==> config.mk <==
export PLATFORM = asap7
export DESIGN_NAME = prog_loader
export DESIGN_NICKNAME = d
export VERILOG_FILES = /design/src/rtl/prog_loader_pkg.sv /design/src/rtl/prog_loader_byte_packer.sv /design/src/rtl/prog_loader.sv
export SDC_FILE = /design/constraint.sdc
export NUM_CORES = 1
export LEC_CHECK = 0
export BUFFER_PORTS_ARGS = -buffer_cell BUFx2_ASAP7_75t_R
export CORE_AREA = 0.8 0.8 12.2 12.4
export CORNER = BC
export CTS_BUF_LIST = BUFx16f_ASAP7_75t_R
export DETAILED_ROUTE_END_ITERATION = 10
export DIE_AREA = 0 0 13 13.2
export GPL_ROUTABILITY_DRIVEN = 0
export MAX_ROUTING_LAYER = M5
export PLACE_DENSITY = 0.69
export SYNTH_ARGS = -nofsm -noshare
export SYNTH_HDL_FRONTEND = slang
export SYNTH_SLANG_ARGS = --single-unit
==> constraint.sdc <==
# times in ps, capacitances in fF
create_clock -name clk -period 550 [get_ports clk]
set_clock_uncertainty 20 [all_clocks]
set_input_delay 27.5 -clock clk [delete_from_list [all_inputs] [get_ports clk]]
set_output_delay 27.5 -clock clk [all_outputs]
set_load 1 [all_outputs]
==> src/rtl/prog_loader_pkg.sv <==
// Shared types and constants for the program loader.
package prog_loader_pkg;

  typedef enum logic [2:0] {
    StIdle,
    StLoad,
    StHold,
    StRun,
    StDone
  } state_e;

  localparam logic [15:0] THUMB_NOP = 16'hBF00;

endpackage

==> src/rtl/prog_loader_byte_packer.sv <==
// Packs an ascending byte stream into little-endian BPW-byte words, flushing a
// zero-padded partial word on the final byte; writes appear one cycle after the byte.
module prog_loader_byte_packer #(
  parameter int unsigned ADDR_W = 8,
  parameter int unsigned BPW    = 2
) (
  input  logic                clk,
  input  logic                rst,
  input  logic                clear,
  input  logic                push,
  input  logic                last,
  input  logic [7:0]          data,
  input  logic [ADDR_W:0]     byte_idx,
  output logic                mem_we,
  output logic [ADDR_W-1:0]   mem_addr,
  output logic [8*BPW-1:0]    mem_wdata
);

  localparam logic [ADDR_W:0] BpwW    = (ADDR_W + 1)'(BPW);
  localparam logic [ADDR_W:0] LaneTop = (ADDR_W + 1)'(BPW - 1);

  logic [8*BPW-1:0] pack_q, pack_d, word, wdata_q, wdata_d;
  logic [ADDR_W-1:0] addr_q, addr_d;
  logic [ADDR_W:0]   lane, base;
  logic              we_q, we_d;

  always_comb begin
    lane = byte_idx % BpwW;
    base = byte_idx - lane;
    // Upper lanes of pack_q are always zero, which gives the flush padding for free.
    word = pack_q;
    for (int i = 0; i < int'(BPW); i++) begin
      if (lane == (ADDR_W + 1)'(i)) word[8*i +: 8] = data;
    end
    pack_d  = pack_q;
    we_d    = 1'b0;
    addr_d  = addr_q;
    wdata_d = wdata_q;
    if (clear) begin
      pack_d  = '0;
      addr_d  = '0;
      wdata_d = '0;
    end else if (push) begin
      if (lane == LaneTop || last) begin
        we_d    = 1'b1;
        wdata_d = word;
        addr_d  = base[ADDR_W-1:0];
        pack_d  = '0;
      end else begin
        pack_d = word;
      end
    end
  end

  always_ff @(posedge clk) begin
    if (rst) begin
      pack_q  <= '0;
      we_q    <= 1'b0;
      addr_q  <= '0;
      wdata_q <= '0;
    end else begin
      pack_q  <= pack_d;
      we_q    <= we_d;
      addr_q  <= addr_d;
      wdata_q <= wdata_d;
    end
  end

  assign mem_we    = we_q;
  assign mem_addr  = addr_q;
  assign mem_wdata = wdata_q;

endmodule

==> src/rtl/prog_loader.sv <==
// Loads a program image into instruction memory with the core held in reset, releases it,
// then watches the run until a repeated halt instruction or the cycle budget ends it.
module prog_loader
  import prog_loader_pkg::*;
#(
  parameter int unsigned ADDR_W     = 8,
  parameter int unsigned BPW        = 2,
  parameter int unsigned RST_HOLD   = 4,
  parameter int unsigned MAX_CYCLES = 1024,
  parameter logic [15:0] HALT_INSTR = THUMB_NOP,
  parameter int unsigned HALT_RUN   = 3
) (
  input  logic              clk,
  input  logic              rst,
  input  logic              start,
  input  logic              in_valid,
  input  logic [7:0]        in_data,
  input  logic              in_last,
  output logic              in_ready,
  output logic              mem_we,
  output logic [ADDR_W-1:0] mem_addr,
  output logic [8*BPW-1:0]  mem_wdata,
  output logic              cpu_rst,
  input  logic              fetch_valid,
  input  logic [15:0]       fetch_instr,
  output logic              done,
  output logic              timeout,
  output logic              overflow,
  output logic [ADDR_W:0]   byte_count
);

  localparam int unsigned HoldW = $clog2(RST_HOLD + 1);
  localparam int unsigned CycW  = $clog2(MAX_CYCLES + 1);
  localparam int unsigned RunW  = $clog2(HALT_RUN + 1);
  localparam logic [ADDR_W:0] Depth = {1'b1, {ADDR_W{1'b0}}};

  state_e            state_q, state_d;
  logic [ADDR_W:0]   byte_cnt_q, byte_cnt_d;
  logic [HoldW-1:0]  hold_q, hold_d;
  logic [CycW-1:0]   cyc_q, cyc_d;
  logic [RunW-1:0]   run_q, run_d;
  logic              done_q, done_d, timeout_q, timeout_d, overflow_q, overflow_d;
  logic              clear, push, halt, expire;

  always_comb begin
    state_d    = state_q;
    byte_cnt_d = byte_cnt_q;
    hold_d     = hold_q;
    cyc_d      = cyc_q;
    run_d      = run_q;
    done_d     = done_q;
    timeout_d  = timeout_q;
    overflow_d = overflow_q;
    clear      = 1'b0;
    push       = 1'b0;
    halt       = 1'b0;
    expire     = 1'b0;
    unique case (state_q)
      StIdle, StDone: begin
        if (start) begin
          state_d    = StLoad;
          clear      = 1'b1;
          byte_cnt_d = '0;
          done_d     = 1'b0;
          timeout_d  = 1'b0;
          overflow_d = 1'b0;
        end
      end
      StLoad: begin
        if (in_valid) begin
          // Count saturates at full depth; excess bytes are drained but never written.
          if (byte_cnt_q == Depth) begin
            overflow_d = 1'b1;
          end else begin
            push       = 1'b1;
            byte_cnt_d = byte_cnt_q + 1'b1;
          end
          if (in_last) begin
            state_d = StHold;
            hold_d  = '0;
          end
        end
      end
      StHold: begin
        if (hold_q == HoldW'(RST_HOLD - 1)) begin
          state_d = StRun;
          cyc_d   = '0;
          run_d   = '0;
        end else begin
          hold_d = hold_q + 1'b1;
        end
      end
      StRun: begin
        cyc_d = cyc_q + 1'b1;
        if (fetch_valid) run_d = (fetch_instr == HALT_INSTR) ? run_q + 1'b1 : '0;
        halt   = (run_d == RunW'(HALT_RUN));
        expire = (cyc_q == CycW'(MAX_CYCLES - 1));
        if (halt || expire) begin
          state_d   = StDone;
          done_d    = 1'b1;
          timeout_d = !halt;
        end
      end
      default: state_d = StIdle;
    endcase
  end

  always_ff @(posedge clk) begin
    if (rst) begin
      state_q    <= StIdle;
      byte_cnt_q <= '0;
      hold_q     <= '0;
      cyc_q      <= '0;
      run_q      <= '0;
      done_q     <= 1'b0;
      timeout_q  <= 1'b0;
      overflow_q <= 1'b0;
    end else begin
      state_q    <= state_d;
      byte_cnt_q <= byte_cnt_d;
      hold_q     <= hold_d;
      cyc_q      <= cyc_d;
      run_q      <= run_d;
      done_q     <= done_d;
      timeout_q  <= timeout_d;
      overflow_q <= overflow_d;
    end
  end

  prog_loader_byte_packer #(
    .ADDR_W (ADDR_W),
    .BPW    (BPW)
  ) u_packer (
    .clk       (clk),
    .rst       (rst),
    .clear     (clear),
    .push      (push),
    .last      (in_last),
    .data      (in_data),
    .byte_idx  (byte_cnt_q),
    .mem_we    (mem_we),
    .mem_addr  (mem_addr),
    .mem_wdata (mem_wdata)
  );

  assign in_ready   = (state_q == StLoad);
  assign cpu_rst    = (state_q != StRun);
  assign done       = done_q;
  assign timeout    = timeout_q;
  assign overflow   = overflow_q;
  assign byte_count = byte_cnt_q;

endmodule

==> asap7_excerpts/config.mk <==
# From asap7/config.mk (excerpt)
# A value set with ?= is a default, which the design's own settings replace.
export DONT_USE_CELLS          = *x1p*_ASAP7* *xp*_ASAP7*
export DONT_USE_CELLS          += SDF* ICG*
export MIN_ROUTING_LAYER       ?= M2
export MIN_CLK_ROUTING_LAYER   ?= M4
export MAX_ROUTING_LAYER       ?= M7
==> asap7_excerpts/tech.lef <==
# From asap7/lef/asap7_tech_1x_201209.lef (excerpt)
LAYER M1
  TYPE ROUTING ;
  DIRECTION VERTICAL ;
  PITCH 0.036 ;
  WIDTH 0.018 ;
END M1
LAYER M2
  TYPE ROUTING ;
  DIRECTION HORIZONTAL ;
  WIDTH 0.018 ;
  PITCH 0.045 0.036 ;
END M2
LAYER M3
  TYPE ROUTING ;
  DIRECTION VERTICAL ;
  PITCH 0.036 ;
  WIDTH 0.018 ;
END M3
LAYER M4
  TYPE ROUTING ;
  DIRECTION HORIZONTAL ;
  PITCH 0.048 ;
  WIDTH 0.024 ;
END M4
LAYER M5
  TYPE ROUTING ;
  DIRECTION VERTICAL ;
  PITCH 0.048 ;
  WIDTH 0.024 ;
END M5
LAYER M6
  TYPE ROUTING ;
  DIRECTION HORIZONTAL ;
  PITCH 0.064 ;
  WIDTH 0.032 ;
END M6
LAYER M7
  TYPE ROUTING ;
  DIRECTION VERTICAL ;
  PITCH 0.064 ;
  WIDTH 0.032 ;
  TYPE ROUTING ;
  DIRECTION VERTICAL ;
END M7
# From asap7/lef/asap7sc7p5t_28_R_1x_220121a.lef (excerpt)
SITE asap7sc7p5t
  CLASS CORE ;
  SIZE 0.054 BY 0.270 ;
END asap7sc7p5t
==> asap7_excerpts/setRC.tcl <==
# From asap7/setRC.tcl (excerpt)
# Resistance in kohm and capacitance in fF, per um of wire. Final timing uses extracted values instead.
set_layer_rc -layer M2 -resistance 4.62311E-02 -capacitance 1.84542E-01
set_layer_rc -layer M3 -resistance 3.63251E-02 -capacitance 1.53955E-01
set_layer_rc -layer M4 -resistance 2.03083E-02 -capacitance 1.89434E-01
set_layer_rc -layer M5 -resistance 1.93005E-02 -capacitance 1.71593E-01
set_layer_rc -layer M6 -resistance 1.18619E-02 -capacitance 1.76146E-01
set_layer_rc -layer M7 -resistance 1.25311E-02 -capacitance 1.47030E-01
set_wire_rc -signal -resistance 3.23151E-02 -capacitance 1.73323E-01
set_wire_rc -clock -resistance 5.13971E-02 -capacitance 1.44549E-01
==> asap7_excerpts/cells.lib <==
/* Excerpt of the cell library that the flow read, with its values unchanged. Cells: for some kinds
   of gate, the type with the most total area after synthesis. It also covers part of the worst
   setup path after layout. Delay tables are given for some arcs of that path. Of an arc's
   conditions, only those that set its delay on the path are kept. Further tables are examples, with
   their first few index points only. Units and nominal conditions, the same in each file, are given
   once. Other cells, attributes and tables are omitted. */
/* asap7/lib/NLDM/asap7sc7p5t_AO_RVT_FF_nldm_211120.lib.gz */
library (asap7sc7p5t_AO_RVT_FF_nldm_211120) {
  delay_model : table_lookup;
  capacitive_load_unit (1,ff);
  leakage_power_unit : "1pW";
  time_unit : "1ps";
  voltage_unit : "1V";
  nom_temperature : 0;
  nom_voltage : 0.77;
  operating_conditions (PVT_0P77V_0C) {
    process : 1;
    temperature : 0;
    voltage : 0.77;
  }
  lu_table_template (delay_template_7x7_x1) {
    variable_1 : input_net_transition;
    variable_2 : total_output_net_capacitance;
  }
  cell (AO21x1_ASAP7_75t_R) {
    area : 0.08748;
    leakage_power () {
      value : 82.0151;
    }
    pin (Y) {
      direction : output;
      function : "(A1 * A2) + (B)";
      timing () {
        related_pin : "B";
        timing_sense : positive_unate;
        timing_type : combinational;
        when : "(!A1 * A2)";
        cell_fall (delay_template_7x7_x1) {
          index_1 ("5, 10, 20, 40, 80, 160, 320");
          index_2 ("0.72, 1.44, 2.88, 5.76, 11.52, 23.04, 46.08");
          values ( \
            "14.9859, 17.1689, 20.9613, 27.8794, 41.2786, 67.9014, 121.083", \
            "16.1007, 18.2854, 22.0666, 28.9953, 42.4014, 69.0261, 122.209", \
            "18.1893, 20.3957, 24.1997, 31.1317, 44.5267, 71.1549, 124.335", \
            "21.4145, 23.7052, 27.5874, 34.5734, 48.0512, 74.688, 127.859", \
            "26.231, 28.6314, 32.6428, 39.769, 53.2913, 80.0352, 133.199", \
            "33.7709, 36.3984, 40.5847, 47.8101, 61.3779, 88.0961, 141.433", \
            "45.2899, 48.1824, 52.787, 60.49, 74.245, 101.124, 154.347" \
          );
        }
      }
    }
    pin (A1) {
      direction : input;
      capacitance : 0.620008;
      rise_capacitance : 0.620008;
      fall_capacitance : 0.611597;
    }
    pin (A2) {
      direction : input;
      capacitance : 0.634173;
      rise_capacitance : 0.634173;
      fall_capacitance : 0.634001;
    }
    pin (B) {
      direction : input;
      capacitance : 0.634463;
      rise_capacitance : 0.626818;
      fall_capacitance : 0.634463;
    }
  }
}
/* asap7/lib/NLDM/asap7sc7p5t_INVBUF_RVT_FF_nldm_220122.lib.gz */
library (asap7sc7p5t_INVBUF_RVT_FF_nldm_211120) {
  lu_table_template (delay_template_7x7_x1) {
    variable_1 : input_net_transition;
    variable_2 : total_output_net_capacitance;
  }
  cell (BUFx3_ASAP7_75t_R) {
    area : 0.08748;
    pin (Y) {
      direction : output;
      function : "A";
      timing () {
        related_pin : "A";
        timing_sense : positive_unate;
        timing_type : combinational;
        cell_fall (delay_template_7x7_x1) {
          index_1 ("5, 10, 20, 40, 80, 160, 320");
          index_2 ("1.44, 2.88, 5.76, 11.52, 23.04, 46.08, 92.16");
          values ( \
            "12.1753, 13.7857, 16.5021, 21.2998, 30.376, 48.2728, 83.9723", \
            "13.7892, 15.4008, 18.1104, 22.91, 31.9999, 49.9048, 85.5989", \
            "16.8735, 18.4813, 21.196, 26.0084, 35.091, 52.977, 88.6855", \
            "21.4569, 23.1935, 26.0286, 30.9357, 40.0614, 57.9568, 93.6266", \
            "27.9178, 29.7985, 32.795, 37.8172, 47.0131, 64.9496, 100.498", \
            "36.7644, 38.8452, 42.1467, 47.4446, 56.6964, 74.5096, 110.114", \
            "49.6091, 51.953, 55.6697, 61.3955, 71.0156, 88.8578, 124.479" \
          );
        }
      }
    }
    pin (A) {
      direction : input;
      capacitance : 0.693513;
      rise_capacitance : 0.693366;
      fall_capacitance : 0.693513;
    }
  }
  cell (INVx1_ASAP7_75t_R) {
    area : 0.04374;
    leakage_power () {
      value : 32.6162;
    }
    pin (Y) {
      direction : output;
      function : "!A";
    }
    pin (A) {
      direction : input;
      capacitance : 0.683716;
      rise_capacitance : 0.683678;
      fall_capacitance : 0.683716;
    }
  }
}
/* asap7/lib/NLDM/asap7sc7p5t_OA_RVT_FF_nldm_211120.lib.gz */
library (asap7sc7p5t_OA_RVT_FF_nldm_211120) {
  lu_table_template (delay_template_7x7_x1) {
    variable_1 : input_net_transition;
    variable_2 : total_output_net_capacitance;
  }
  cell (OA211x2_ASAP7_75t_R) {
    area : 0.11664;
    leakage_power () {
      value : 109.87;
    }
    pin (Y) {
      direction : output;
      function : "(A1 * B * C) + (A2 * B * C)";
      timing () {
        related_pin : "B";
        timing_sense : positive_unate;
        timing_type : combinational;
        when : "(A1 * !A2 * C)";
        cell_rise (delay_template_7x7_x1) {
          index_1 ("5, 10, 20, 40, 80, 160, 320");
          index_2 ("1.44, 2.88, 5.76, 11.52, 23.04, 46.08, 92.16");
          values ( \
            "19.9853, 22.859, 27.6357, 35.9594, 51.4934, 81.8854, 142.439", \
            "21.0047, 23.8775, 28.6563, 36.9866, 52.5196, 82.9174, 143.468", \
            "23.1398, 26.0131, 30.7879, 39.1017, 54.6335, 85.0333, 145.587", \
            "26.4805, 29.3783, 34.2161, 42.6223, 58.17, 88.5883, 149.136", \
            "31.1731, 34.1676, 39.0616, 47.5133, 63.1819, 93.7542, 154.264", \
            "36.3598, 39.571, 44.6272, 53.0895, 68.7343, 99.3143, 159.993", \
            "40.5788, 44.1709, 49.7275, 58.5501, 74.2858, 104.497, 165.414" \
          );
        }
      }
    }
    pin (A1) {
      direction : input;
      capacitance : 0.541166;
      rise_capacitance : 0.536639;
      fall_capacitance : 0.541166;
    }
    pin (A2) {
      direction : input;
      capacitance : 0.570419;
      rise_capacitance : 0.570067;
      fall_capacitance : 0.570419;
    }
    pin (B) {
      direction : input;
      capacitance : 0.437017;
      rise_capacitance : 0.437017;
      fall_capacitance : 0.430291;
    }
    pin (C) {
      direction : input;
      capacitance : 0.447261;
      rise_capacitance : 0.447261;
      fall_capacitance : 0.439142;
    }
  }
}
/* asap7/lib/NLDM/asap7sc7p5t_SIMPLE_RVT_FF_nldm_211120.lib.gz */
library (asap7sc7p5t_SIMPLE_RVT_FF_nldm_250407) {
  power_lut_template (power_template_7x7) {
    variable_1 : input_transition_time;
    variable_2 : total_output_net_capacitance;
  }
  cell (NAND2x1_ASAP7_75t_R) {
    area : 0.08748;
    cell_leakage_power : 73.0228;
    leakage_power () {
      value : 73.0228;
    }
    pin (Y) {
      direction : output;
      function : "(!A) + (!B)";
      internal_power () {
        related_pin : "B";
        rise_power (power_template_7x7) {
          index_1 ("5, 10, 20");
          index_2 ("0.72, 1.44");
          values ( \
            "0.258992, 0.283162", \
            "0.236216, 0.257186", \
            "0.228164, 0.240709" \
          );
        }
      }
    }
    pin (A) {
      direction : input;
      capacitance : 1.07898;
      rise_capacitance : 1.07898;
      fall_capacitance : 1.04531;
    }
    pin (B) {
      direction : input;
      capacitance : 1.08055;
      rise_capacitance : 1.07894;
      fall_capacitance : 1.08055;
    }
  }
}
/* asap7/lib/NLDM/asap7sc7p5t_SEQ_RVT_FF_nldm_220123.lib */
library (asap7sc7p5t_SEQ_RVT_FF_nldm_220123) {
  power_lut_template (passive_power_template_7x1) {
    variable_1 : input_transition_time;
  }
  cell (DFFHQNx1_ASAP7_75t_R) {
    area : 0.2916;
    leakage_power () {
      value : 150.698;
    }
    pin (QN) {
      direction : output;
      function : "IQN";
    }
    pin (CLK) {
      direction : input;
      capacitance : 0.52201;
      rise_capacitance : 0.517449;
      fall_capacitance : 0.52201;
      internal_power () {
        when : "(!D * !QN)";
        fall_power (passive_power_template_7x1) {
          index_1 ("5, 10");
          values ( \
            "0.729938, 0.724046" \
          );
        }
      }
    }
    pin (D) {
      direction : input;
      capacitance : 0.62135;
      rise_capacitance : 0.62135;
      fall_capacitance : 0.619256;
    }
    ff (IQN,IQNN) {
      clocked_on : "CLK";
      next_state : "!D";
    }
  }
}
The excerpt's cells in the synthesized netlist
{ "synth_cell_usage": {"columns": ["lib_cell", "count", "total_area_um2"], "rows": [
  ["DFFHQNx1", 71, 20.704],
  ["NAND2x1", 47, 4.112],
  ["OA211x2", 34, 3.966],
  ["INVx1", 68, 2.974],
  ["AO21x1", 26, 2.274],
  ["BUFx3", 4, 0.350],
  ["other types (30)", 168, 16.607],
  ["all cells", 418, 50.986]
]} }

Slew, load and delay along the final worst setup path
Extracted parasitics: loads include the wires, and delays are computed at the effective capacitance, not at the whole load.
{ "layout_path_start": {"kind": "reg-to-reg", "launch_clock_arrival_ps": 36.7} }
{ "layout_arcs": {"columns": ["lib_cell", "arc", "edge_in_out", "input_wire_delay_ps", "in_slew_ps", "fanout", "load_fF", "arc_delay_ps"], "rows": [
  ["DFFHQNx1", "CLK to QN", "rise to rise", 0.0, 8.9, 6, 5.02, 50.4],
  ["INVx1", "A to Y", "rise to fall", 0.1, 39.1, 4, 2.84, 18.3],
  ["OR4x1", "B to Y", "fall to fall", 0.1, 23.0, 1, 0.91, 28.1],
  ["AO21x2", "B to Y", "fall to fall", 0.1, 11.3, 13, 11.85, 32.9],
  ["AO21x1", "B to Y", "fall to fall", 1.1, 35.6, 27, 25.10, 72.7],
  ["BUFx3", "A to Y", "fall to fall", 1.1, 139.7, 28, 25.30, 50.7],
  ["NAND2x1", "B to Y", "fall to rise", 10.5, 60.9, 1, 0.52, 14.7],
  ["OA211x2", "B to Y", "rise to rise", 0.0, 15.8, 1, 0.67, 20.7]
]} }
{ "layout_capture": {"t_arrival_ps": 338.2, "required_ps": 556.8, "path_slack_ps": 218.6} }

==> run_results.csv <==
group,metric,value,unit
critical_path,endpoint,"u_packer.mem_wdata[14]",
synthesis,ys_types,36,
critical_path,crit_path_max_fanout,28,
grt,grt_pass1_wl,1.52,mm
clocking,worstSkewPairLatency,38,ps
clocking,max-clock-path-buffers,2,
placed_design,buffer_ports.inserted,67,
critical_path,r2r_setup_slack,219,ps
finish,antenna_cells,0,
critical_path,regToRegStartpoint,"state_q[1]",
route,drt-vias-per-instance,6.42,
clocking,clock_tree.root_cell,"BUFx16f",
route,avgRoutedWirePerCell,1.62,um
finish,stdcell_count,569,
finish,finalNetCount,510,
sta,finalCriticalPeriod,331,ps
finish,post_route_cells_drive_above_1_share,35.1,%
route,drtIter0Drc,90,
finish,fill_cells,653,
clocking,tritoncts,"built",
critical_path,worst-endpoint-arrival,338,ps
worst_hold_path,hold_class,"in -> reg",
synthesis,synth.cell_area,51.0,um^2
synthesis,synthesis.area_per_instance,0.122,um^2
finish,layout.core_utilization,47.0,%
floorplanning,placementRows,42,
route,wl_m2,366,um
critical_path,startpoint_type,"flip-flop",
clocking,clk_pin_slew_worst_paths,9,ps
synthesis,synth.net_count,448,
floorplanning,ports_placed_on_the_boundary,69,
floorplanning,total_die_area,172,um^2
sta,slew_headroom,43.2,%
sta,worst-slew-pin-transition,182,ps
pwr,p_leak,38.3,nW
critical_path,cp-end-kind,"flip-flop",
grt,number_of_global_route_vias_before_repair,3420,
placed_design,dp.final_hpwl,648,um
clocking,cts.htree.levels,3,
synthesis,synth-seq-cells,71,
placed_design,post-place-cells,545,
clocking,clock-sinks,71,
sta,timing.setup.tns,0,ps
synthesis,synth_instances,418,
sta,finalSetupViolCount,0,
sta,fin_crit_sh,60.3,%
finish,flow.area_growth_from_synthesis,18.4,%
grt,overflow,0,
floorplanning,placeableCoreArea,129,um^2
critical_path,timing.critical_path.from,"state_q[1]",
critical_path,cells_on_worst_reg2reg_path,7,
route,m4_length,65,um
grt,grt_start_max_net_pins,42,
route,route.antenna.remaining_nets,0,
floorplanning,die_width,13,um
sta,hold_viol,0,
synthesis,seq_total_area_yosys,40.6,%
route,m3_length,443,um
sta,max_clock_freq,3020,MHz
status,run_status,"finished clean",
grt,grtUsageTotal,8.83,%
critical_path,regToRegEndpoint,"u_packer.mem_wdata[14]",
worst_hold_path,min-delay-start,"rst",
floorplanning,initial_utilization,39.6,%
clocking,tritoncts.num_buffers,9,
critical_path,critical_path_class,"reg -> reg",
pwr,power-per-cell-area,11400,nW/um^2
critical_path,data_required_critical_path,557,ps
pwr,peakVddDrop,0.00284,V
route,post-route-drc-count,0,
route,first_pass_iters,3,
floorplanning,dieHeight,13.2,um
job,drv.max_cap_violation_count,0,
clocking,cts_setup_buffers,0,
route,totalWireLength,921,um
sta,grt_setup_unrepaired,"no",
route,total_number_of_vias,3654,
sta,report.final.slew_viol_count,0,
synthesis,synth-warning-count,1,
how the worst min path moves through the flow:
stage | endpoint | slack, ps | cells past startpoint
floorplan | hold_q[2] | 16 | 1
global placement | hold_q[2] | 17 | 1
detailed placement | hold_q[2] | 17 | 1
CTS | cyc_q[3] | 2 | 2
global route | cyc_q[10] | 5 | 2
finish | cyc_q[5] | 3 | 2
power breakdown:
part	total, mW	internal, mW	leakage, nW	switching [mW]
logic	0.189	0.0830	23.2	0.106
registers	0.248	0.229	11.7	0.0189
clock network	0.252	0.156	3.36	0.0965
total	0.689	0.468	38.3	0.222
critical path, stage by stage, from the launching register on:
cell      delay [ps]
DFFHQNx1          50
INVx1             18
OR4x1             28
AO21x2            33
AO21x1            73
BUFx3             51
NAND2x1           15
OA211x2           21
cell usage after synthesis (all sizes together):
master  instances  area, um^2
DFFHQN         71        20.7
INV            69        3.03
NAND2          47        4.11
OA211          34        3.97
AO21           28        2.48
BUF            26        2.17
AND3           21        1.85
NOR2           21        1.84
OR3            16        1.46
AND2           13        1.14
AOI21          12        1.40
OA21           12        1.22
OAI21           9        1.05
OR4             9       0.933
OR2             7       0.612
OR5             4       0.467
AND4            3       0.306
AO32            3       0.350
XNOR2           3       0.481
AO221           2       0.306
AOI211          2       0.350
AND5            1       0.117
AO22            1       0.131
NAND3           1       0.160
NOR3            1       0.160
OAI22           1       0.146
TIELO           1      0.0437
layer usage:
metal | GRT usage (%) | share of wire (%) | vias up
M1 | - | - | 1514
M2 | 14.8 | 40 | 1929
M3 | 13.1 | 48 | 156
M4 | 2.13 | 7.1 | 55
M5 | 3.23 | 5.0 | 0
M6 | - | 0 | 0
M7 | - | 0 | -
logic make-up (layout without fill, tap and decap cells):
kind of cell	count (synthesis)	after routing	synth area share [%]
compound gates	104	104	22.4
other cells	1	1	0.0858
xor+xnor	3	3	0.944
buf+inv	95	162	10.2
simple gates	144	144	25.8
flops	71	71	40.6
what timing repair did:
item,4_1_cts,5_1_grt
hold endpoints to repair,8,0
resized for setup,0,0
hold buffers,8,0
cell type report:
type / count / area [um^2] / area share (%)
tie: 1 / 0.0437 / 0.0724
timing repair buffer: 77 / 5.64 / 9.35
sequential: 71 / 20.7 / 34.3
inverter: 69 / 3.03 / 5.02
tap: 84 / 2.45 / 4.06
clock buffer: 9 / 2.89 / 4.78
clock inverter: 7 / 0.583 / 0.966
multi-input combinational: 251 / 25.0 / 41.5
layout by cell type (no fill, tap or decap), types with 2 or more instances in the layout:
| master | count |
|---|---|
| BUFx2 | 75 |
| OR2x2 | 7 |
| AND4x1 | 3 |
| AND2x2 | 13 |
| AO21x2 | 2 |
| INVx5 | 2 |
| XNOR2x2 | 3 |
| OA21x2 | 12 |
| OR3x1 | 14 |
| INVx2 | 3 |
| NAND2x1 | 47 |
| AND3x1 | 20 |
| BUFx16f | 9 |
| BUFx3 | 2 |
| AO32x1 | 3 |
| OA211x2 | 34 |
| INVx1 | 68 |
| OR4x1 | 8 |
| AO21x1 | 26 |
| NOR2x1 | 21 |
| OAI21x1 | 9 |
| AOI211x1 | 2 |
| AOI21x1 | 12 |
| OR5x1 | 4 |
| DFFHQNx1 | 71 |
| INVx3 | 2 |
metrics by stage:
| step | power [mW] | worst slack, ps | instance area, um^2 | hold WS, ps |
|---|---|---|---|---|
| 3_3_place_gp | 0.439 | 222 | 56.3 | 16.7 |
| 2_1_floorplan | 0.422 | 320 | 51.0 | 15.5 |
| 6_report | 0.689 | 219 | 60.4 | 3.50 |
| 3_5_place_dp | 0.441 | 219 | 56.3 | 17.1 |
| 4_1_cts | 0.692 | 219 | 60.4 | 2.25 |
| 5_1_grt | 0.708 | 209 | 60.4 | 4.57 |
registers in the layout, summed over array words and instances, names as in the netlist:
signal / flops
u_packer.mem_wdata: 16
u_packer.pack_q: 16
cyc_q: 11
byte_count: 9
u_packer.mem_addr: 7
hold_q: 3
state_q: 3
run_q: 2
done: 1
overflow: 1
timeout: 1
u_packer.mem_we: 1
No activity file was read; power rests on OpenSTA's default activity.
